This run uses the ASAP7 PDK with modified .lib files. The gates' delay, capacitance and power values were changed, so the results differ from those of the original ASAP7. The other PDK files (.lef, .gds, wire RC) are unchanged.

<file path="src/rtl/ae_bank_writer.sv">
// rtl/ae_bank_writer.sv - ping-pong bank writer for acoustic-emission event samples
// Streams one event into two alternating banks and hands each filled or closed bank to the readout.
module ae_bank_writer #(
  parameter int DATA_W    = 16,
  parameter int DEPTH     = 200,
  parameter int ADDR_W    = 8,
  parameter int MAX_BANKS = 255
) (
  input  logic              clk,
  input  logic              reset,
  input  logic              trigger,
  input  logic              data_valid,
  input  logic [DATA_W-1:0] data_in,
  input  logic              readout_busy,
  output logic              we,
  output logic [ADDR_W:0]   addr_out,
  output logic [DATA_W-1:0] data_out,
  output logic              bank,
  output logic              bank0_full,
  output logic              bank1_full,
  output logic              memorization_completed,
  output logic [ADDR_W-1:0] idx_final,
  output logic [7:0]        dropped_events
);

  typedef enum logic [1:0] {IDLE, WRITE, CLOSE, DONE} state_t;

  localparam logic [ADDR_W-1:0] IDX_LAST   = ADDR_W'(DEPTH - 1);
  localparam logic [7:0]        BANK_LIMIT = 8'(MAX_BANKS);

  state_t            state;
  state_t            state_nxt;
  logic [ADDR_W-1:0] idx;
  logic [7:0]        bank_cnt;
  logic              trigger_d;
  logic              last_idx;
  logic              start_event;
  logic              dropped_edge;

  assign last_idx     = (idx == IDX_LAST);
  assign start_event  = trigger && !readout_busy;
  assign dropped_edge = trigger && !trigger_d && readout_busy;

  always_ff @(posedge clk or negedge reset) begin
    if (!reset) state <= IDLE;
    else        state <= state_nxt;
  end

  always_comb begin
    state_nxt = state;
    case (state)
      IDLE:    if (start_event) state_nxt = WRITE;
      WRITE:   if (!trigger || bank_cnt == BANK_LIMIT) state_nxt = CLOSE;
      CLOSE:   state_nxt = DONE;
      DONE:    state_nxt = IDLE;
      default: state_nxt = IDLE;
    endcase
  end

  always_ff @(posedge clk or negedge reset) begin
    if (!reset) begin
      we                     <= 1'b0;
      addr_out               <= '0;
      data_out               <= '0;
      bank                   <= 1'b0;
      bank0_full             <= 1'b0;
      bank1_full             <= 1'b0;
      memorization_completed <= 1'b0;
      idx_final              <= '0;
      dropped_events         <= '0;
      idx                    <= '0;
      bank_cnt               <= '0;
      trigger_d              <= 1'b0;
    end else begin
      trigger_d              <= trigger;
      we                     <= 1'b0;
      bank0_full             <= 1'b0;
      bank1_full             <= 1'b0;
      memorization_completed <= 1'b0;
      case (state)
        IDLE: begin
          if (start_event) begin
            idx      <= '0;
            bank_cnt <= '0;
          end else if (dropped_edge && dropped_events != 8'hFF) begin
            dropped_events <= dropped_events + 8'd1;
          end
        end
        WRITE: begin
          // The sample of the closing cycle is still written, bank-full handling included.
          if (data_valid) begin
            we       <= 1'b1;
            addr_out <= {bank, idx};
            data_out <= data_in;
            if (last_idx) begin
              idx        <= '0;
              bank       <= ~bank;
              bank0_full <= ~bank;
              bank1_full <= bank;
              if (bank_cnt != 8'hFF) bank_cnt <= bank_cnt + 8'd1;
            end else begin
              idx <= idx + ADDR_W'(1);
            end
          end
        end
        CLOSE: begin
          // An empty final bank reports index 0; the readout then sends one stale word.
          idx_final <= (idx == '0) ? '0 : idx - ADDR_W'(1);
        end
        DONE: begin
          memorization_completed <= 1'b1;
          bank                   <= ~bank;
        end
        default: ;
      endcase
    end
  end

endmodule
</file>
<file path="config.mk">
export PLATFORM = asap7
export DESIGN_NAME = ae_bank_writer
export DESIGN_NICKNAME = d
export VERILOG_FILES = /design/src/rtl/ae_bank_writer.sv
export SDC_FILE = /design/constraint.sdc
export NUM_CORES = 1
export LEC_CHECK = 0
export BUFFER_PORTS_ARGS = -buffer_cell BUFx3_ASAP7_75t_R
export CORE_ASPECT_RATIO = 0.7
export CORE_MARGIN = 3
export CORE_UTILIZATION = 45
export CORNER = WC
export DETAILED_ROUTE_END_ITERATION = 8
export GPL_ROUTABILITY_DRIVEN = 0
export PLACE_DENSITY = 0.76
export SYNTH_ARGS = -nofsm -noshare
export SYNTH_HDL_FRONTEND = slang
export SYNTH_SLANG_ARGS = --single-unit
export WC_NLDM_LIB_FILES = /design/modified/asap7sc7p5t_AO_RVT_SS_nldm_211120.lib /design/modified/asap7sc7p5t_INVBUF_RVT_SS_nldm_220122.lib /design/modified/asap7sc7p5t_OA_RVT_SS_nldm_211120.lib /design/modified/asap7sc7p5t_SIMPLE_RVT_SS_nldm_211120.lib /design/modified/asap7sc7p5t_SEQ_RVT_SS_nldm_220123.lib
</file>
<file path="constraint.sdc">
# times in ps, capacitances in fF
create_clock -name clk -period 560 [get_ports clk]
set_input_delay 28 -clock clk [delete_from_list [all_inputs] [get_ports clk]]
set_output_delay 28 -clock clk [all_outputs]
set_load 2 [all_outputs]
</file>
<file path="asap7_excerpts/config.mk">
# Some lines of asap7/config.mk
# A value set with ?= is a default, which the design's own settings replace.
export DONT_USE_CELLS          = *x1p*_ASAP7* *xp*_ASAP7*
export DONT_USE_CELLS          += SDF* ICG*
export IO_PLACER_H             ?= M4
export IO_PLACER_V             ?= M5
export MIN_ROUTING_LAYER       ?= M2
export MIN_CLK_ROUTING_LAYER   ?= M4
export MAX_ROUTING_LAYER       ?= M7
</file>
<file path="asap7_excerpts/tech.lef">
# Some lines of asap7/lef/asap7_tech_1x_201209.lef
LAYER M1
  TYPE ROUTING ;
  DIRECTION VERTICAL ;
  PITCH 0.036 ;
  WIDTH 0.018 ;
END M1
LAYER M2
  TYPE ROUTING ;
  DIRECTION HORIZONTAL ;
  WIDTH 0.018 ;
  PITCH 0.045 0.036 ;
END M2
LAYER M3
  TYPE ROUTING ;
  DIRECTION VERTICAL ;
  PITCH 0.036 ;
  WIDTH 0.018 ;
END M3
LAYER M4
  TYPE ROUTING ;
  DIRECTION HORIZONTAL ;
  PITCH 0.048 ;
  WIDTH 0.024 ;
END M4
LAYER M5
  TYPE ROUTING ;
  DIRECTION VERTICAL ;
  PITCH 0.048 ;
  WIDTH 0.024 ;
END M5
LAYER M6
  TYPE ROUTING ;
  DIRECTION HORIZONTAL ;
  PITCH 0.064 ;
  WIDTH 0.032 ;
END M6
LAYER M7
  TYPE ROUTING ;
  DIRECTION VERTICAL ;
  PITCH 0.064 ;
  WIDTH 0.032 ;
  TYPE ROUTING ;
  DIRECTION VERTICAL ;
END M7
# Some lines of asap7/lef/asap7sc7p5t_28_R_1x_220121a.lef
SITE asap7sc7p5t
  CLASS CORE ;
  SIZE 0.054 BY 0.270 ;
END asap7sc7p5t
</file>
<file path="asap7_excerpts/setRC.tcl">
# Some lines of asap7/setRC.tcl
# kohm/um and fF/um, for estimates until the routed wires are extracted.
set_layer_rc -layer M2 -resistance 4.62311E-02 -capacitance 1.84542E-01
set_layer_rc -layer M3 -resistance 3.63251E-02 -capacitance 1.53955E-01
set_layer_rc -layer M4 -resistance 2.03083E-02 -capacitance 1.89434E-01
set_layer_rc -layer M5 -resistance 1.93005E-02 -capacitance 1.71593E-01
set_layer_rc -layer M6 -resistance 1.18619E-02 -capacitance 1.76146E-01
set_layer_rc -layer M7 -resistance 1.25311E-02 -capacitance 1.47030E-01
set_wire_rc -signal -resistance 3.23151E-02 -capacitance 1.73323E-01
set_wire_rc -clock -resistance 5.13971E-02 -capacitance 1.44549E-01
</file>
<file path="asap7_excerpts/modified/cells.lib">
/* modified .lib: these are not the original PDK's values */
/* Excerpt of the modified library that the flow read. Cells: for some kinds of gate, the type with
   the most instances after synthesis of run 1. It also covers part of the worst setup path after
   layout of run 1. Some of that path's arcs have their delay table, with only the index points near
   the path's slews and loads. Of an arc's conditions, only those that set its delay on the path are
   kept. The other tables are samples, cut to their first index points. All files have the units and
   conditions of the first. Everything else is left out. */
/* /design/modified/asap7sc7p5t_AO_RVT_SS_nldm_211120.lib (modified) */
library (asap7sc7p5t_AO_RVT_SS_nldm_211120) {
  delay_model : table_lookup;
  capacitive_load_unit (1,ff);
  leakage_power_unit : "1pW";
  time_unit : "1ps";
  voltage_unit : "1V";
  nom_voltage : 0.63;
  lu_table_template (delay_template_7x7_x1) {
    variable_1 : input_net_transition;
    variable_2 : total_output_net_capacitance;
  }
  cell (AO21x1_ASAP7_75t_R) {
    area : 0.08748;
    leakage_power () {
      value : 1787.04;
    }
    pin (Y) {
      direction : output;
      function : "(A1 * A2) + (B)";
      max_capacitance : 46.08;
    }
    pin (A1) {
      direction : input;
      capacitance : 0.391025;
    }
    pin (A2) {
      direction : input;
      capacitance : 0.401472;
    }
    pin (B) {
      direction : input;
      capacitance : 0.402147;
    }
  }
  cell (AO221x2_ASAP7_75t_R) {
    area : 0.16038;
    pin (Y) {
      direction : output;
      function : "(A1 * A2) + (B1 * B2) + (C)";
      max_capacitance : 92.16;
      timing () {
        related_pin : "B1";
        timing_sense : positive_unate;
        timing_type : combinational;
        when : "(A1 * !A2 * B2 * !C)";
        cell_fall (delay_template_7x7_x1) {
          index_1 ("10, 20, 40, 80");
          index_2 ("5.76, 11.52");
          values ( \
            "91.7124, 113.735", \
            "94.6943, 116.714", \
            "101.477, 123.507", \
            "115.927, 137.965" \
          );
        }
      }
    }
    pin (A1) {
      direction : input;
      capacitance : 0.331731;
    }
    pin (A2) {
      direction : input;
      capacitance : 0.307474;
    }
    pin (B1) {
      direction : input;
      capacitance : 0.367509;
    }
    pin (B2) {
      direction : input;
      capacitance : 0.342447;
    }
    pin (C) {
      direction : input;
      capacitance : 0.340337;
    }
  }
  cell (AO22x1_ASAP7_75t_R) {
    area : 0.13122;
    pin (Y) {
      direction : output;
      function : "(A1 * A2) + (B1 * B2)";
      max_capacitance : 46.08;
      timing () {
        related_pin : "B2";
        timing_sense : positive_unate;
        timing_type : combinational;
        when : "(!A1 * A2 * B1)";
        cell_rise (delay_template_7x7_x1) {
          index_1 ("40, 80");
          index_2 ("0.72, 1.44");
          values ( \
            "53.7798, 61.224", \
            "66.2216, 73.9523" \
          );
        }
      }
    }
    pin (A1) {
      direction : input;
      capacitance : 0.264035;
    }
    pin (A2) {
      direction : input;
      capacitance : 0.289316;
    }
    pin (B1) {
      direction : input;
      capacitance : 0.281056;
    }
    pin (B2) {
      direction : input;
      capacitance : 0.30049;
    }
  }
}
/* /design/modified/asap7sc7p5t_INVBUF_RVT_SS_nldm_220122.lib (modified) */
library (asap7sc7p5t_INVBUF_RVT_SS_nldm_211120) {
  lu_table_template (delay_template_7x7_x1) {
    variable_1 : input_net_transition;
    variable_2 : total_output_net_capacitance;
  }
  power_lut_template (power_template_7x7_x1) {
    variable_1 : input_transition_time;
    variable_2 : total_output_net_capacitance;
  }
  cell (BUFx2_ASAP7_75t_R) {
    area : 0.0729;
    leakage_power () {
      value : 2715.7;
    }
    pin (Y) {
      direction : output;
      function : "A";
      max_capacitance : 92.16;
      timing () {
        related_pin : "A";
        timing_sense : positive_unate;
        timing_type : combinational;
        cell_rise (delay_template_7x7_x1) {
          index_1 ("5, 10, 20");
          index_2 ("1.44, 2.88, 5.76");
          values ( \
            "29.0444, 35.3487, 46.8448", \
            "31.302, 37.6345, 49.0123", \
            "35.5774, 41.8528, 53.3595" \
          );
        }
      }
      internal_power () {
        related_pin : "A";
        rise_power (power_template_7x7_x1) {
          index_1 ("5, 10, 20");
          index_2 ("1.44, 2.88, 5.76");
          values ( \
            "0.130087, 0.136012, 0.140649", \
            "0.128289, 0.134016, 0.138702", \
            "0.124332, 0.129185, 0.134132" \
          );
        }
      }
    }
    pin (A) {
      direction : input;
      capacitance : 0.410265;
    }
  }
  cell (INVx1_ASAP7_75t_R) {
    area : 0.04374;
    leakage_power () {
      value : 643.514;
    }
    pin (Y) {
      direction : output;
      function : "!A";
      max_capacitance : 46.08;
      timing () {
        related_pin : "A";
        timing_sense : negative_unate;
        timing_type : combinational;
        cell_rise (delay_template_7x7_x1) {
          index_1 ("5, 10, 20");
          index_2 ("0.72, 1.44, 2.88");
          values ( \
            "10.4328, 15.3545, 25.0726", \
            "12.2908, 17.2464, 26.9757", \
            "15.9705, 21.0302, 30.7814" \
          );
        }
      }
      internal_power () {
        related_pin : "A";
        rise_power (power_template_7x7_x1) {
          index_1 ("5, 10, 20");
          index_2 ("0.72, 1.44");
          values ( \
            "0.0728676, 0.0739925", \
            "0.0707846, 0.0723879", \
            "0.0683978, 0.0695063" \
          );
        }
      }
    }
    pin (A) {
      direction : input;
      capacitance : 0.54404;
    }
  }
}
/* /design/modified/asap7sc7p5t_OA_RVT_SS_nldm_211120.lib (modified) */
library (asap7sc7p5t_OA_RVT_SS_nldm_211120) {
  lu_table_template (delay_template_7x7_x1) {
    variable_1 : input_net_transition;
    variable_2 : total_output_net_capacitance;
  }
  cell (OA21x2_ASAP7_75t_R) {
    area : 0.10206;
    leakage_power () {
      value : 3868.3;
    }
    pin (Y) {
      direction : output;
      function : "(A1 * B) + (A2 * B)";
      max_capacitance : 92.16;
      timing () {
        related_pin : "A1";
        timing_sense : positive_unate;
        timing_type : combinational;
        cell_rise (delay_template_7x7_x1) {
          index_1 ("5, 10");
          index_2 ("1.44, 2.88, 5.76");
          values ( \
            "24.4598, 29.1596, 37.3625", \
            "25.7, 30.4063, 38.6119" \
          );
        }
      }
    }
    pin (A1) {
      direction : input;
      capacitance : 0.384754;
    }
    pin (A2) {
      direction : input;
      capacitance : 0.407193;
    }
    pin (B) {
      direction : input;
      capacitance : 0.398706;
    }
  }
}
/* /design/modified/asap7sc7p5t_SIMPLE_RVT_SS_nldm_211120.lib (modified) */
library (asap7sc7p5t_SIMPLE_RVT_SS_nldm_211120) {
  lu_table_template (delay_template_7x7_x1) {
    variable_1 : input_net_transition;
    variable_2 : total_output_net_capacitance;
  }
  cell (AND2x2_ASAP7_75t_R) {
    area : 0.08748;
    leakage_power () {
      value : 2235.88;
    }
    pin (Y) {
      direction : output;
      function : "(A * B)";
      max_capacitance : 92.16;
      timing () {
        related_pin : "A";
        timing_sense : positive_unate;
        timing_type : combinational;
        cell_rise (delay_template_7x7_x1) {
          index_1 ("5, 10, 20");
          index_2 ("1.44, 2.88, 5.76");
          values ( \
            "29.1815, 35.0328, 45.3385", \
            "30.6521, 36.5004, 46.8134", \
            "33.3536, 39.1837, 49.4935" \
          );
        }
      }
    }
    pin (A) {
      direction : input;
      capacitance : 0.322197;
    }
    pin (B) {
      direction : input;
      capacitance : 0.353079;
    }
  }
  cell (NAND2x1_ASAP7_75t_R) {
    area : 0.08748;
    leakage_power () {
      value : 1213.68;
    }
    pin (Y) {
      direction : output;
      function : "(!A) + (!B)";
      max_capacitance : 46.08;
      timing () {
        related_pin : "A";
        timing_sense : negative_unate;
        timing_type : combinational;
        cell_rise (delay_template_7x7_x1) {
          index_1 ("5, 10");
          index_2 ("0.72, 1.44, 2.88");
          values ( \
            "11.0202, 14.5146, 21.3561", \
            "12.2307, 15.7551, 22.625" \
          );
        }
      }
    }
    pin (A) {
      direction : input;
      capacitance : 0.665927;
    }
    pin (B) {
      direction : input;
      capacitance : 0.6656;
    }
  }
  cell (NOR2x1_ASAP7_75t_R) {
    area : 0.08748;
    leakage_power () {
      value : 1352.53;
    }
    pin (Y) {
      direction : output;
      function : "(!A * !B)";
      max_capacitance : 46.08;
    }
    pin (A) {
      direction : input;
      capacitance : 0.714556;
    }
    pin (B) {
      direction : input;
      capacitance : 0.726297;
    }
  }
  cell (NOR3x1_ASAP7_75t_R) {
    area : 0.16038;
    pin (Y) {
      direction : output;
      function : "(!A * !B * !C)";
      max_capacitance : 46.08;
      timing () {
        related_pin : "B";
        timing_sense : negative_unate;
        timing_type : combinational;
        cell_rise (delay_template_7x7_x1) {
          index_1 ("40, 80, 160, 320");
          index_2 ("1.44, 2.88, 5.76, 11.52");
          values ( \
            "23.655, 31.3392, 45.9136, 75.0785", \
            "27.985, 37.2586, 53.3662, 82.5582", \
            "32.6444, 44.5854, 64.2206, 96.9164", \
            "36.2655, 52.3432, 77.421, 118.201" \
          );
        }
      }
    }
    pin (A) {
      direction : input;
      capacitance : 0.939854;
    }
    pin (B) {
      direction : input;
      capacitance : 0.91105;
    }
    pin (C) {
      direction : input;
      capacitance : 0.876759;
    }
  }
  cell (OR3x1_ASAP7_75t_R) {
    area : 0.08748;
    leakage_power () {
      value : 1718.49;
    }
    pin (Y) {
      direction : output;
      function : "(A) + (B) + (C)";
      max_capacitance : 46.08;
      timing () {
        related_pin : "B";
        timing_sense : positive_unate;
        timing_type : combinational;
        cell_fall (delay_template_7x7_x1) {
          index_1 ("20, 40, 80");
          index_2 ("0.72, 1.44, 2.88");
          values ( \
            "38.7765, 43.4685, 51.1426", \
            "42.476, 47.1804, 54.8219", \
            "48.8499, 53.7434, 61.6585" \
          );
        }
      }
    }
    pin (A) {
      direction : input;
      capacitance : 0.395409;
    }
    pin (B) {
      direction : input;
      capacitance : 0.36785;
    }
    pin (C) {
      direction : input;
      capacitance : 0.368225;
    }
  }
  cell (OR5x1_ASAP7_75t_R) {
    area : 0.11664;
    pin (Y) {
      direction : output;
      function : "(A) + (B) + (C) + (D) + (E)";
      max_capacitance : 46.08;
      timing () {
        related_pin : "E";
        timing_sense : positive_unate;
        timing_type : combinational;
        cell_fall (delay_template_7x7_x1) {
          index_1 ("20, 40, 80");
          index_2 ("1.44, 2.88, 5.76");
          values ( \
            "68.6755, 78.1753, 93.5357", \
            "71.2932, 80.8181, 96.1596", \
            "75.67, 85.1556, 100.526" \
          );
        }
      }
    }
    pin (A) {
      direction : input;
      capacitance : 0.347802;
    }
    pin (B) {
      direction : input;
      capacitance : 0.313012;
    }
    pin (C) {
      direction : input;
      capacitance : 0.3119;
    }
    pin (D) {
      direction : input;
      capacitance : 0.312821;
    }
    pin (E) {
      direction : input;
      capacitance : 0.339602;
    }
  }
  cell (TIEHIx1_ASAP7_75t_R) {
    area : 0.04374;
    leakage_power () {
      value : 0.891531;
    }
    pin (H) {
      direction : output;
      function : "1";
    }
  }
  cell (XNOR2x2_ASAP7_75t_R) {
    area : 0.16038;
    leakage_power () {
      value : 4395.15;
    }
    pin (Y) {
      direction : output;
      function : "(A * B) + (!A * !B)";
      max_capacitance : 92.16;
      timing () {
        related_pin : "A";
        timing_sense : positive_unate;
        timing_type : combinational;
        when : "B";
        cell_rise (delay_template_7x7_x1) {
          index_1 ("5, 10");
          index_2 ("1.44, 2.88");
          values ( \
            "42.8604, 50.7704", \
            "44.6392, 52.5519" \
          );
        }
      }
    }
    pin (A) {
      direction : input;
      capacitance : 0.685665;
    }
    pin (B) {
      direction : input;
      capacitance : 0.652681;
    }
  }
}
/* /design/modified/asap7sc7p5t_SEQ_RVT_SS_nldm_220123.lib (modified) */
library (asap7sc7p5t_SEQ_RVT_SS_nldm_220123) {
  lu_table_template (delay_template_7x7) {
    variable_1 : input_net_transition;
    variable_2 : total_output_net_capacitance;
  }
  power_lut_template (passive_power_template_7x1) {
    variable_1 : input_transition_time;
  }
  cell (DFFASRHQNx1_ASAP7_75t_R) {
    area : 0.37908;
    leakage_power () {
      value : 6286.89;
    }
    pin (QN) {
      direction : output;
      function : "IQN";
      max_capacitance : 46.08;
      timing () {
        related_pin : "CLK";
        timing_sense : non_unate;
        timing_type : rising_edge;
        cell_fall (delay_template_7x7) {
          index_1 ("10, 20, 40");
          index_2 ("2.88, 5.76");
          values ( \
            "94.1175, 112.395", \
            "97.3954, 115.68", \
            "103.549, 121.821" \
          );
        }
      }
    }
    pin (CLK) {
      direction : input;
      capacitance : 0.321147;
      internal_power () {
        when : "(!D * !RESETN * !SETN * !QN)";
        rise_power (passive_power_template_7x1) {
          index_1 ("5, 10");
          values ( \
            "0.216513, 0.21491" \
          );
        }
      }
    }
    pin (D) {
      direction : input;
      capacitance : 0.39058;
    }
    pin (RESETN) {
      direction : input;
      capacitance : 0.520979;
    }
    pin (SETN) {
      direction : input;
      capacitance : 0.759543;
    }
    ff (IQN,IQNN) {
      clear : "!SETN";
      clocked_on : "CLK";
      next_state : "!D";
      preset : "!RESETN";
    }
  }
}
</file>
(results with the modified .lib)
; Cells and area after synthesis of run 1, for the excerpt's cell types
[synth_cell_usage]
columns = lib_cell, count, total_area_um2
row1 = INVx1, 71, 3.106
row2 = DFFASRHQNx1, 65, 24.640
row3 = BUFx2, 43, 3.135
row4 = AO21x1, 32, 2.799
row5 = AND2x2, 29, 2.537
row6 = OA21x2, 19, 1.939
row7 = NAND2x1, 14, 1.225
row8 = OR3x1, 13, 1.137
row9 = XNOR2x2, 10, 1.604
row10 = NOR2x1, 7, 0.612
row11 = OR5x1, 5, 0.583
row12 = AO22x1, 3, 0.394
row13 = NOR3x1, 2, 0.321
row14 = AO221x2, 1, 0.160
row15 = TIEHIx1, 1, 0.044
row16 = types not in the excerpt (14), 51, 6.022
row17 = total, 366, 50.257

; Worst setup path after layout of run 1, arc by arc
; Extracted parasitics: loads include the wires, and delays are computed at the effective capacitance, not at the whole load.
[layout_launch]
path_kind = reg-to-reg
launch_clk_at_ps = 102.0
[layout_arcs]
columns = lib_cell, pins, edges, wire_delay_in_ps, input_transition_ps, fanout, load_cap_fF, arc_delay_ps, t_out_ps
row1 = DFFASRHQNx1, CLK -> QN, rise -> fall, 0.0, 31.2, 6, 3.76, 106.3, 208.3
row2 = OR3x1, B -> Y, fall -> fall, 0.3, 62.4, 4, 2.20, 54.9, 263.4
row3 = OR5x1, E -> Y, fall -> fall, 0.2, 29.9, 2, 1.87, 72.7, 336.3
row4 = AO221x2, B1 -> Y, fall -> fall, 0.2, 33.7, 14, 9.28, 112.0, 448.5
row5 = NOR3x1, B -> Y, fall -> rise, 1.7, 87.2, 6, 3.03, 38.7, 488.9
row6 = AO22x1, B2 -> Y, rise -> rise, 0.3, 51.3, 1, 0.71, 57.2, 546.3
[layout_path_end]
arrival_ps = 546.4
required_ps = 634.8
setup_slack_ps = 88.4

(results with the modified .lib)
==> impl_metrics.py, run 1 <==
metrics = {
    "run_status": {
        "status": "complete, no violations",
    },
    "cts": {
        "ctsHoldBuffers": 23,
        "cts_made_buffers": 9,
        "cts.sinks": 65,
        "clk_latency_ps": 102,
        "clock_path_buffers": 2,
        "cts-root-buf": "BUFx4",
        "cts_setup_buffers": 0,
        "cts_tree": "built",
        "htreeDepth": 3,
        "path_clk_slew_ps": 31,
    },
    "timing": {
        "setup_ws_ps": 88.43,
        "finalSetupViolCount": 0,
        "rsz0062_at_grt": "no",
        "clock_skew_ps": 5.305,
        "worstMarginPinSlew_ps": 109.1,
        "slew-limit-headroom_pct": 65.92,
        "finalCriticalPeriod_ps": 471.6,
        "tns_ps": 0,
        "slew_viol_final": 0,
        "fmax_mhz": 2121,
        "hold_viol_final": 0,
        "min_period_over_period_pct": 84.21,
    },
    "power": {
        "p_leak_nw": 828.5,
        "seqPwrFrac_pct": 39.3,
        "switching_share_pct": 32.67,
        "p_int_uw": 291.6,
        "p_sw_uw": 141.9,
        "peakVddDrop_uv": 1499,
        "p_clk_share_pct": 14.4,
        "p_per_area_nw_per_um2": 7191,
        "p_comb_share_pct": 46.3,
    },
    "worst_setup_path": {
        "crit_path_max_fanout": 14,
        "path_class": "register to register",
        "cp-end-kind": "register",
        "critical_path.startpoint_type": "register",
        "slowest_stage": "AO221x2",
        "rrSetupSlack_ps": 88,
        "r2r_start": "idx[1]$_DFFE_PN0P_",
        "critPathRequiredTime_ps": 635,
        "reg2reg_depth": 5,
        "critPathMaxStageDelay_ps": 112,
        "r2r-end": "bank_cnt[5]$_DFFE_PN0P_",
        "path_cells": "OR3x1 -> OR5x1 -> AO221x2 -> NOR3x1 -> AO22x1",
        "arrival_ps": 546,
        "cp-startpoint": "idx[1]$_DFFE_PN0P_",
    },
    "yosys": {
        "ys_seq_elements": 65,
        "synth_ff_type": "DFFASRHQNx1",
        "yosysWarnings": 1,
        "netlist_top_cells_area": "DFFASRHQNx1 49%, BUFx2 6.2%, INVx1 6.2%",
        "synthCells": 366,
        "yosysTopAreaCellShare_pct": 49.03,
        "synth_cell_types": 29,
        "avgSynthCellArea_um2": 0.1373,
        "synth_largest_area_cell": "DFFASRHQNx1",
        "async_flop_share_pct": 100.0,
        "seq_area_frac_synth_pct": 49.03,
        "synth.cell_area_um2": 50.26,
        "yosysMostFrequentCell": "INVx1",
        "ys_top_cells_by_count": "71 x INVx1, 65 x DFFASRHQNx1, 43 x BUFx2, 32 x AO21x1, 29 x AND2x2",
    },
    "place": {
        "dp_hpwl_um": 794.6,
        "postPlaceCellArea_um2": 57.18,
        "io_buffers": 66,
        "pre_cts_slack_ps": 94.62,
    },
    "floorplan": {
        "io_pins": 67,
        "rows": 31,
        "fp.dieH_um": 14.84,
        "core-area_um2": 105.3,
        "start_util_pct": 47.72,
        "die-area_um2": 276.5,
        "die_w_um": 18.63,
    },
    "detailed_routing": {
        "drc": 0,
        "drt-pass1-iter-count": 4,
        "drt-initial-drc-count": 83,
        "routed_wl_um": 1015,
        "dr_total_vias": 3346,
        "antenna_left": 0,
        "wire_per_inst_um": 1.849,
        "viasPerCell": 6.095,
    },
    "global_routing": {
        "overflow": 0,
        "grt_pass1_wl_um": 1610,
        "grt_max_degree": 42,
        "track_usage_pct": 4.533,
        "first_global_vias": 3079,
    },
    "worst_hold_path": {
        "whs_path_depth": 5,
        "hold_path_end": "addr_out[3]$_DFFE_PN0P_",
        "hold_start": "data_valid",
        "hold_class": "input pin to register",
    },
    "cells_and_area": {
        "area_growth_pct": 20.19,
        "nNetsFinal": 507,
        "final_area_um2": 60.40,
        "drive_above_1_share_pct": 34.91,
        "n_antenna_cell": 0,
    },
    "job": {
        "maxCapViolations": 0,
    },
}
==> layer usage <==
| metal | track usage, % | up-vias | wire length, µm |
|---|---|---|---|
| M2 | 9.402 | 1800 | 384 |
| M7 | 0 | - | 0 |
| M1 | - | 1308 | - |
| M3 | 7.802 | 194 | 437 |
| M5 | 1.552 | 0 | 44 |
| M6 | 0 | 0 | 0 |
| M4 | 3.714 | 44 | 149 |
==> layout by cell type, fill, tap and decap left out, types with 5 or more instances in the layout <==
cell type    instances
AO21x1              32
OA21x2              19
BUFx3               70
DFFASRHQNx1         65
TIEHIx1             65
INVx1               71
BUFx2               22
OAI22x1              7
OAI21x1              9
AND2x2              29
AND3x1               8
BUFx4                9
XNOR2x2             10
OR5x1                5
NAND2x1             14
OR4x1                6
NOR2x1               7
OR3x1               13
==> cell families (layout without fill, tap and decap cells) <==
logic type,Yosys count,after routing,share of synthesized area (%)
other,1,65,0.08703
xor gates and xnor gates,11,11,3.510
AOI/OAI and AO/OA,80,80,17.09
and+or+nand+nor,90,90,16.54
DFF,65,65,49.03
buffers and inverters,119,176,13.75
==> power by group through the flow <==
| stage | logic (mW) | registers, mW | clock network (mW) |
|---|---|---|---|
| global route | 0.216 | 0.173 | 0.0670 |
| detailed placement | 0.202 | 0.173 | 0 |
| finish | 0.201 | 0.171 | 0.0626 |
| floorplan | 0.168 | 0.169 | 0 |
| CTS | 0.205 | 0.171 | 0.0637 |
| global placement | 0.200 | 0.172 | 0 |
==> stage by stage <==
| stage | total power [mW] | hold WS (ps) | utilization (%) | instances |
|---|---|---|---|---|
| final | 0.4344 | 10.53 | 57.36 | 549 |
| after global routing | 0.4561 | 8.789 | 57.36 | 549 |
| after CTS | 0.4391 | 7.629 | 57.36 | 549 |
| after detailed placement | 0.3751 | 45.73 | 54.30 | 514 |
| after global placement | 0.3721 | 45.80 | 54.30 | 514 |
| after floorplan | 0.3365 | 2.860 | - | 430 |
==> worst max-delay path: cells and delay by family (launching register included) <==
kind             cells  cell delay (ps)
AND/OR/NAND/NOR      3              166
AO/OA/AOI/OAI        2              169
flip-flops           1              106
==> flip-flops by register name (all words and copies together) (netlist names) <==
signal	cells
bank_cnt	8
we	1
bank0_full	1
idx	8
addr_out	9
state	2
memorization_completed	1
dropped_events	8
idx_final	8
bank	1
bank1_full	1
data_out	16
trigger_d	1
==> worst max-delay path by stage <==
stage	to	depth (start not counted)	slack [ps]
5_1_grt	bank_cnt[5]$_DFFE_PN0P_	5	71
3_3_place_gp	bank_cnt[5]$_DFFE_PN0P_	5	96
2_1_floorplan	bank_cnt[7]$_DFFE_PN0P_	7	104
4_1_cts	bank_cnt[5]$_DFFE_PN0P_	5	88
3_5_place_dp	bank_cnt[5]$_DFFE_PN0P_	5	95
6_report	bank_cnt[5]$_DFFE_PN0P_	5	88
==> final cells by class <==
cell class / instances / area (µm²)
Clock buffer: 12 / 1.473
Fill cell: 539 / 44.91
Inverter: 71 / 3.106
Multi-Input combinational cell: 181 / 18.66
Sequential cell: 65 / 24.64
Tap cell: 62 / 1.808
Tie cell: 65 / 2.843
Timing Repair Buffer: 93 / 7.873
No activity file was read; power rests on OpenSTA's default activity.
==> run 2, diff against run 1 <==
ABC_AREA = 1   (was not set)
PLACE_DENSITY = 0.78   (was 0.76)
clock period = 415 ps   (was 560 ps; I/O delays follow)
(results with the modified .lib)
==> run 2 against run 1 <==
Compared with the run above:
- total power is 40% higher
- clock power up 49%
- highest routed layer unchanged
- area after synthesis increased by 9.3%
- largest cell class unchanged
- worst hold slack got worse by 1.8 ps
- critical endpoint is now data_out[12]$_DFFE_PN0P_
==> impl_metrics.py, run 2 <==
metrics = {
    "run_status": {
        "status": "complete, no violations",
    },
    "power": {
        "p_int_uw": 381.4,
        "p_clk_share_pct": 15.3,
        "p_total_uw": 608.2,
        "seqPwrFrac_pct": 37.7,
        "switching_share_pct": 37.14,
        "p_sw_uw": 225.9,
        "peakVddDrop_uv": 2628,
        "p_per_area_nw_per_um2": 9058,
        "p_leak_nw": 883.7,
        "p_comb_share_pct": 47.0,
    },
    "yosys": {
        "synth_comb_area_leader": "simple AND/OR/NAND/NOR gates",
        "synth.cell_area_um2": 54.95,
        "synth-compound-area-share_pct": 13.43,
        "synthAdderAreaFrac_pct": 0,
        "yosysTopAreaCellShare_pct": 44.84,
        "synth-xor-area-share_pct": 1.459,
        "synthCells": 421,
        "synth_ff_type": "DFFASRHQNx1",
        "seq_area_frac_synth_pct": 44.84,
        "yosys.area_share.simple_pct": 27.14,
        "netlist_top_cells_area": "DFFASRHQNx1 45%, NAND2x1 11%, NOR2x1 11%",
        "async_flop_share_pct": 100.0,
        "synth_cell_types": 25,
        "ys_seq_elements": 65,
        "yosysMostFrequentCell": "INVx1",
        "yosysWarnings": 1,
        "ys_top_cells_by_count": "81 x INVx1, 69 x NAND2x1, 66 x NOR2x1, 65 x DFFASRHQNx1, 28 x OAI21x1",
        "avgSynthCellArea_um2": 0.1305,
        "synth_largest_area_cell": "DFFASRHQNx1",
    },
    "timing": {
        "finalCriticalPeriod_ps": 360.3,
        "slew-limit-headroom_pct": 63.57,
        "hold_viol_final": 0,
        "worstMarginPinSlew_ps": 116.6,
        "rsz0062_at_grt": "no",
        "slew_viol_final": 0,
        "min_period_over_period_pct": 86.83,
        "finalSetupViolCount": 0,
        "clock_skew_ps": 5.085,
        "tns_ps": 0,
        "fmax_mhz": 2775,
    },
    "floorplan": {
        "core-area_um2": 117.4,
        "start_util_pct": 46.81,
        "die-area_um2": 292.8,
        "fp.dieH_um": 15.25,
        "rows": 33,
        "io_pins": 67,
        "die_w_um": 19.21,
    },
    "global_routing": {
        "busiest_layer": "M2",
        "grt_max_degree": 48,
        "overflow": 0,
        "grt_util_m3_pct": 8.470,
        "grt_pass1_wl_um": 1661,
        "gr-usage-m2_pct": 9.302,
        "first_global_vias": 3382,
        "grtUsagem4_pct": 1.694,
        "track_usage_pct": 4.441,
    },
    "worst_setup_path": {
        "worst-path-buf-inv": 2,
        "arrival_ps": 436,
        "critical_path.startpoint_type": "register",
        "path_cells": "INVx3 -> NAND2x2 -> NOR2x2 -> BUFx6f -> AO21x1",
        "r2r_start": "state[0]$_DFFE_PN0P_",
        "critPathMaxStageDelay_ps": 122,
        "critPathRequiredTime_ps": 491,
        "cp-end-kind": "register",
        "slowest_stage": "DFFASRHQNx1",
        "crit_path_max_fanout": 47,
        "cp-startpoint": "state[0]$_DFFE_PN0P_",
        "cp_top_family": "flip-flops",
        "path_class": "register to register",
    },
    "detailed_routing": {
        "routed_wl_um": 1068,
        "viasPerCell": 5.750,
        "drc": 0,
        "dr_total_vias": 3674,
        "antenna_left": 0,
        "drt-initial-drc-count": 54,
        "wire_per_inst_um": 1.671,
        "drt-pass1-iter-count": 4,
    },
    "cts": {
        "cts-root-buf": "BUFx4",
        "htreeDepth": 3,
        "clock_path_buffers": 2,
        "path_clk_slew_ps": 33,
        "cts_made_buffers": 9,
        "clk_latency_ps": 102,
        "cts.sinks": 65,
        "cts_tree": "built",
    },
    "place": {
        "io_buffers": 66,
        "dp.cells": 581,
        "postPlaceCellArea_um2": 62.24,
        "dp_hpwl_um": 831.2,
    },
    "cells_and_area": {
        "layout.cells.non_filler": 639,
        "drive_above_1_share_pct": 26.18,
        "n_antenna_cell": 0,
        "nNetsFinal": 589,
        "area_growth_pct": 22.18,
        "final_cell_mix": "81 x INVx1, 69 x NAND2x1, 66 x NOR2x1, 66 x BUFx3",
        "reg.largest.list": "data_out (16), addr_out (9)",
        "regMostFlops": "data_out",
        "final_common_cell": "INVx1",
        "final_area_um2": 67.14,
        "largest_reg_flops": 16,
    },
    "worst_hold_path": {
        "hold_class": "input pin to async pin",
    },
    "job": {
        "maxCapViolations": 0,
    },
}
run 2: layout make-up:
cell class,instances,area (µm²)
clock buffers,15,1.691
flip-flops and latches,65,24.64
well taps,66,1.925
inverters,83,3.674
repair buffers,110,9.200
tie cells,65,2.843
multi-input cells,234,23.09
clock inverters,1,0.07290
fillers,571,50.26
run 2: power by group through the flow:
stage / logic, mW / clock network [mW] / registers (mW)
3_3_place_gp: 0.280 / 0 / 0.232
2_1_floorplan: 0.245 / 0 / 0.225
3_5_place_dp: 0.284 / 0 / 0.232
4_1_cts: 0.290 / 0.0946 / 0.229
6_report: 0.286 / 0.0931 / 0.229
5_1_grt: 0.306 / 0.100 / 0.233
run 2: metal layers:
layer	wire length (µm)	vias up	share of wire (%)
M1	-	1464	-
M4	88	58	8.2
M2	401	1960	38
M6	0	0	0
M7	0	-	0
M3	489	192	46
M5	88	0	8.2
run 2: stage by stage:
step | utilization (%) | hold slack [ps] | setup WS (ps)
2_1_floorplan | - | -4.391 | 103.3
6_report | 57.19 | 8.687 | 54.65
5_1_grt | 57.19 | 3.816 | 43.08
4_1_cts | 57.19 | 5.735 | 61.21
3_5_place_dp | 53.02 | 37.19 | 64.76
3_3_place_gp | 53.02 | 37.19 | 74.40
run 2: worst paths after layout:
| kind | end | slack (ps) | cells after the start |
|---|---|---|---|
| hold / removal | state[1]$_DFFE_PN0P_ | 9 | 4 |
| max in group asynchronous | idx[1]$_DFFE_PN0P_ | 359 | 4 |
| setup / recovery | data_out[12]$_DFFE_PN0P_ | 55 | 5 |
| hold reg to reg | idx_final[3]$_DFFE_PN0P_ | 68 | 1 |
| setup reg to reg | data_out[12]$_DFFE_PN0P_ | 55 | 5 |
| min in group clk | bank$_DFFE_PN0P_ | 12 | 6 |
run 2: worst register-to-register path, delay by kind of cell (launching register included):
family	cells	stage delay, ps
flip-flops	1	122
AND/OR/NAND/NOR	2	41
AO/OA/AOI/OAI	1	76
buffers and inverters	2	96
run 2: what timing repair did:
action                     in CTS  in global routing
hold buffers                   42                  0
setup buffers                   0                  0
setup endpoints to repair       0                  0
hold endpoints to repair       75                  0
run 2: logic make-up after synthesis:
group	after synthesis
and+or+nand+nor	160
buffers and inverters	121
AOI/OAI and AO/OA	69
DFF	65
xor gates and xnor gates	5
other	1
==> run 3, diff against run 2 <==
ABC_AREA = not set   (was 1)
CORE_MARGIN = not set   (was 3)
SETUP_SLACK_MARGIN = 2.0   (was not set)
(results with the modified .lib)
==> run 3 against run 2 <==
Compared with the run above:
- sequential power about the same
- count of clock-buffer cells in the layout down 1
- register-to-register slack got worse by 47 ps
- sequential share of layout area increased by 2.8 points
- core utilization grew 0.16 points
- clock skew grew 1.4 ps
- total power up 0.13%
- maximum frequency decreased by 12%
- global-route usage grew 3.1 points
- final cell count decreased by 11%
- largest cell class unchanged
==> impl_metrics.py, run 3 (synthesis results as in run 1) <==
metrics = {
    "detailed_routing": {
        "viasPerCell": 6.128,
        "routed_wl_um": 959,
        "drt-pass1-iter-count": 3,
        "dr_total_vias": 3499,
        "drc": 0,
        "drt-initial-drc-count": 84,
        "wire_per_inst_um": 1.680,
        "antenna_left": 0,
    },
    "timing": {
        "worstMarginPinSlew_ps": 235.3,
        "clock_skew_ps": 6.452,
        "hold_viol_final": 0,
        "slew_viol_final": 0,
        "min_period_over_period_pct": 98.25,
        "slew-limit-headroom_pct": 26.48,
        "tns_ps": 0,
        "finalCriticalPeriod_ps": 407.7,
        "fmax_mhz": 2453,
        "setup_ws_ps": 7.275,
        "rsz0062_at_grt": "yes",
        "finalSetupViolCount": 0,
    },
    "cts": {
        "clock_path_buffers": 2,
        "cts.sinks": 65,
        "cts_made_buffers": 9,
        "clk_latency_ps": 104,
        "cts-root-buf": "BUFx4",
        "cts_tree": "built",
        "path_clk_slew_ps": 34,
        "htreeDepth": 3,
        "ctsResizeCount": 0,
    },
    "worst_setup_path": {
        "cp_top_family": "compound AO/OA/AOI/OAI gates",
        "arrival_ps": 484,
        "cp-startpoint": "idx[1]$_DFFE_PN0P_",
        "critPathRequiredTime_ps": 491,
        "path_class": "register to register",
        "r2r_start": "idx[1]$_DFFE_PN0P_",
        "crit_path_max_fanout": 6,
        "path_cells": "OR3x1 -> OR5x1 -> AO221x2 -> NOR3x1 -> AO22x1",
        "critical_path.startpoint_type": "register",
        "slowest_stage": "AO221x2",
        "critPathMaxStageDelay_ps": 97,
        "cp-end-kind": "register",
        "worst-path-buf-inv": 0,
    },
    "global_routing": {
        "first_global_vias": 3278,
        "grt_max_degree": 40,
        "track_usage_pct": 7.513,
        "grt_pass1_wl_um": 1537,
        "overflow": 0,
    },
    "place": {
        "io_buffers": 66,
        "pre_cts_slack_ps": 7.916,
        "dp.cells": 530,
        "dp_hpwl_um": 690.8,
    },
    "cells_and_area": {
        "nNetsFinal": 524,
        "largest_reg_flops": 16,
        "regMostFlops": "data_out",
        "area_growth_pct": 24.05,
        "fillers": 577,
        "n_antenna_cell": 0,
        "final_common_cell": "BUFx3",
        "layout.cells.non_filler": 571,
        "drive_above_1_share_pct": 37.67,
        "final_cell_mix": "84 x BUFx3, 69 x INVx1, 65 x DFFASRHQNx1, 65 x TIEHIx1, 32 x AO21x1",
        "reg.largest.list": "data_out (16), addr_out (9)",
        "final_util_pct": 57.35,
    },
    "floorplan": {
        "io_pins": 67,
        "fp.dieH_um": 10.84,
        "die-area_um2": 158.6,
        "rows": 32,
        "die_w_um": 14.63,
        "core-area_um2": 108.7,
        "start_util_pct": 46.23,
    },
    "power": {
        "p_leak_nw": 884.6,
        "peakVddDrop_uv": 2311,
        "p_per_area_nw_per_um2": 9768,
    },
    "run_status": {
        "status": "complete, no violations",
    },
    "job": {
        "maxCapViolations": 0,
    },
    "worst_hold_path": {
        "hold_class": "input pin to async pin",
    },
}
## run 3: cell types whose count changed in the layout (fill, tap and decap cells not counted), sizes merged, moves of 6 or more
cell	delta
NAND2	-58
INV	-12
XNOR2	+10
NOR2	-63
OAI21	-19
OA21	+13
OR4	+6
OR3	+10
AND2	+27
## run 3: metrics by stage
step	area [µm²]	hold WS [ps]	power [mW]
2_1_floorplan	53.20	-4.391	0.4554
3_3_place_gp	58.61	38.33	0.5072
3_5_place_dp	58.61	39.18	0.5121
4_1_cts	62.02	8.086	0.6085
5_1_grt	62.34	5.662	0.6355
6_report	62.34	8.008	0.6090
## run 3: worst paths after layout
check / endpoint / slack (ps) / cells past startpoint
hold reg to reg: idx_final[7]$_DFFE_PN0P_ / 67 / 1
setup / recovery: bank_cnt[5]$_DFFE_PN0P_ / 7 / 5
max in group asynchronous: addr_out[2]$_DFFE_PN0P_ / 299 / 4
hold / removal: idx[0]$_DFFE_PN0P_ / 8 / 4
setup reg to reg: bank_cnt[5]$_DFFE_PN0P_ / 7 / 5
min in group clk: dropped_events[4]$_DFFE_PN0P_ / 11 / 5
## run 3: report_power, final
part / leakage, nW / internal (mW) / switching, mW
Clock: 43.1 / 0.0549 / 0.0400
Combinational: 617 / 0.155 / 0.132
Sequential: 224 / 0.201 / 0.0248
Total: 885 / 0.411 / 0.197
## run 3: layout make-up
class                      count  area [µm²]  area share, %
clock buffer                  14       1.677          2.689
clock inverter                 1     0.05832        0.09355
inverter                      71       3.135          5.028
multi-input combinational    182       18.81          30.17
sequential                    65       24.64          39.52
tap                           64       1.866          2.993
tie                           65       2.843          4.560
timing repair buffer         109       9.317          14.94
## run 3: routing by layer
| layer | track usage (%) | up-vias | routed length (µm) |
|---|---|---|---|
| M1 | - | 1349 | - |
| M3 | 13.39 | 247 | 433 |
| M6 | 0 | 0 | 0 |
| M4 | 3.989 | 37 | 133 |
| M5 | 2.114 | 4 | 26 |
| M2 | 17.84 | 1862 | 364 |
| M7 | 0 | - | 0 |
## run 3: worst register-to-register path: stages (launching register included)
cell,delay [ps]
DFFASRHQNx1,85
OR3x1,42
OR5x1,72
AO221x2,97
NOR3x1,33
AO22x1,50
## run 3: repair_timing
item	in CTS	in global routing
endpoints found under the setup margin	0	4
hold buffers	23	0
setup buffers	0	2
hold endpoints to repair	63	0
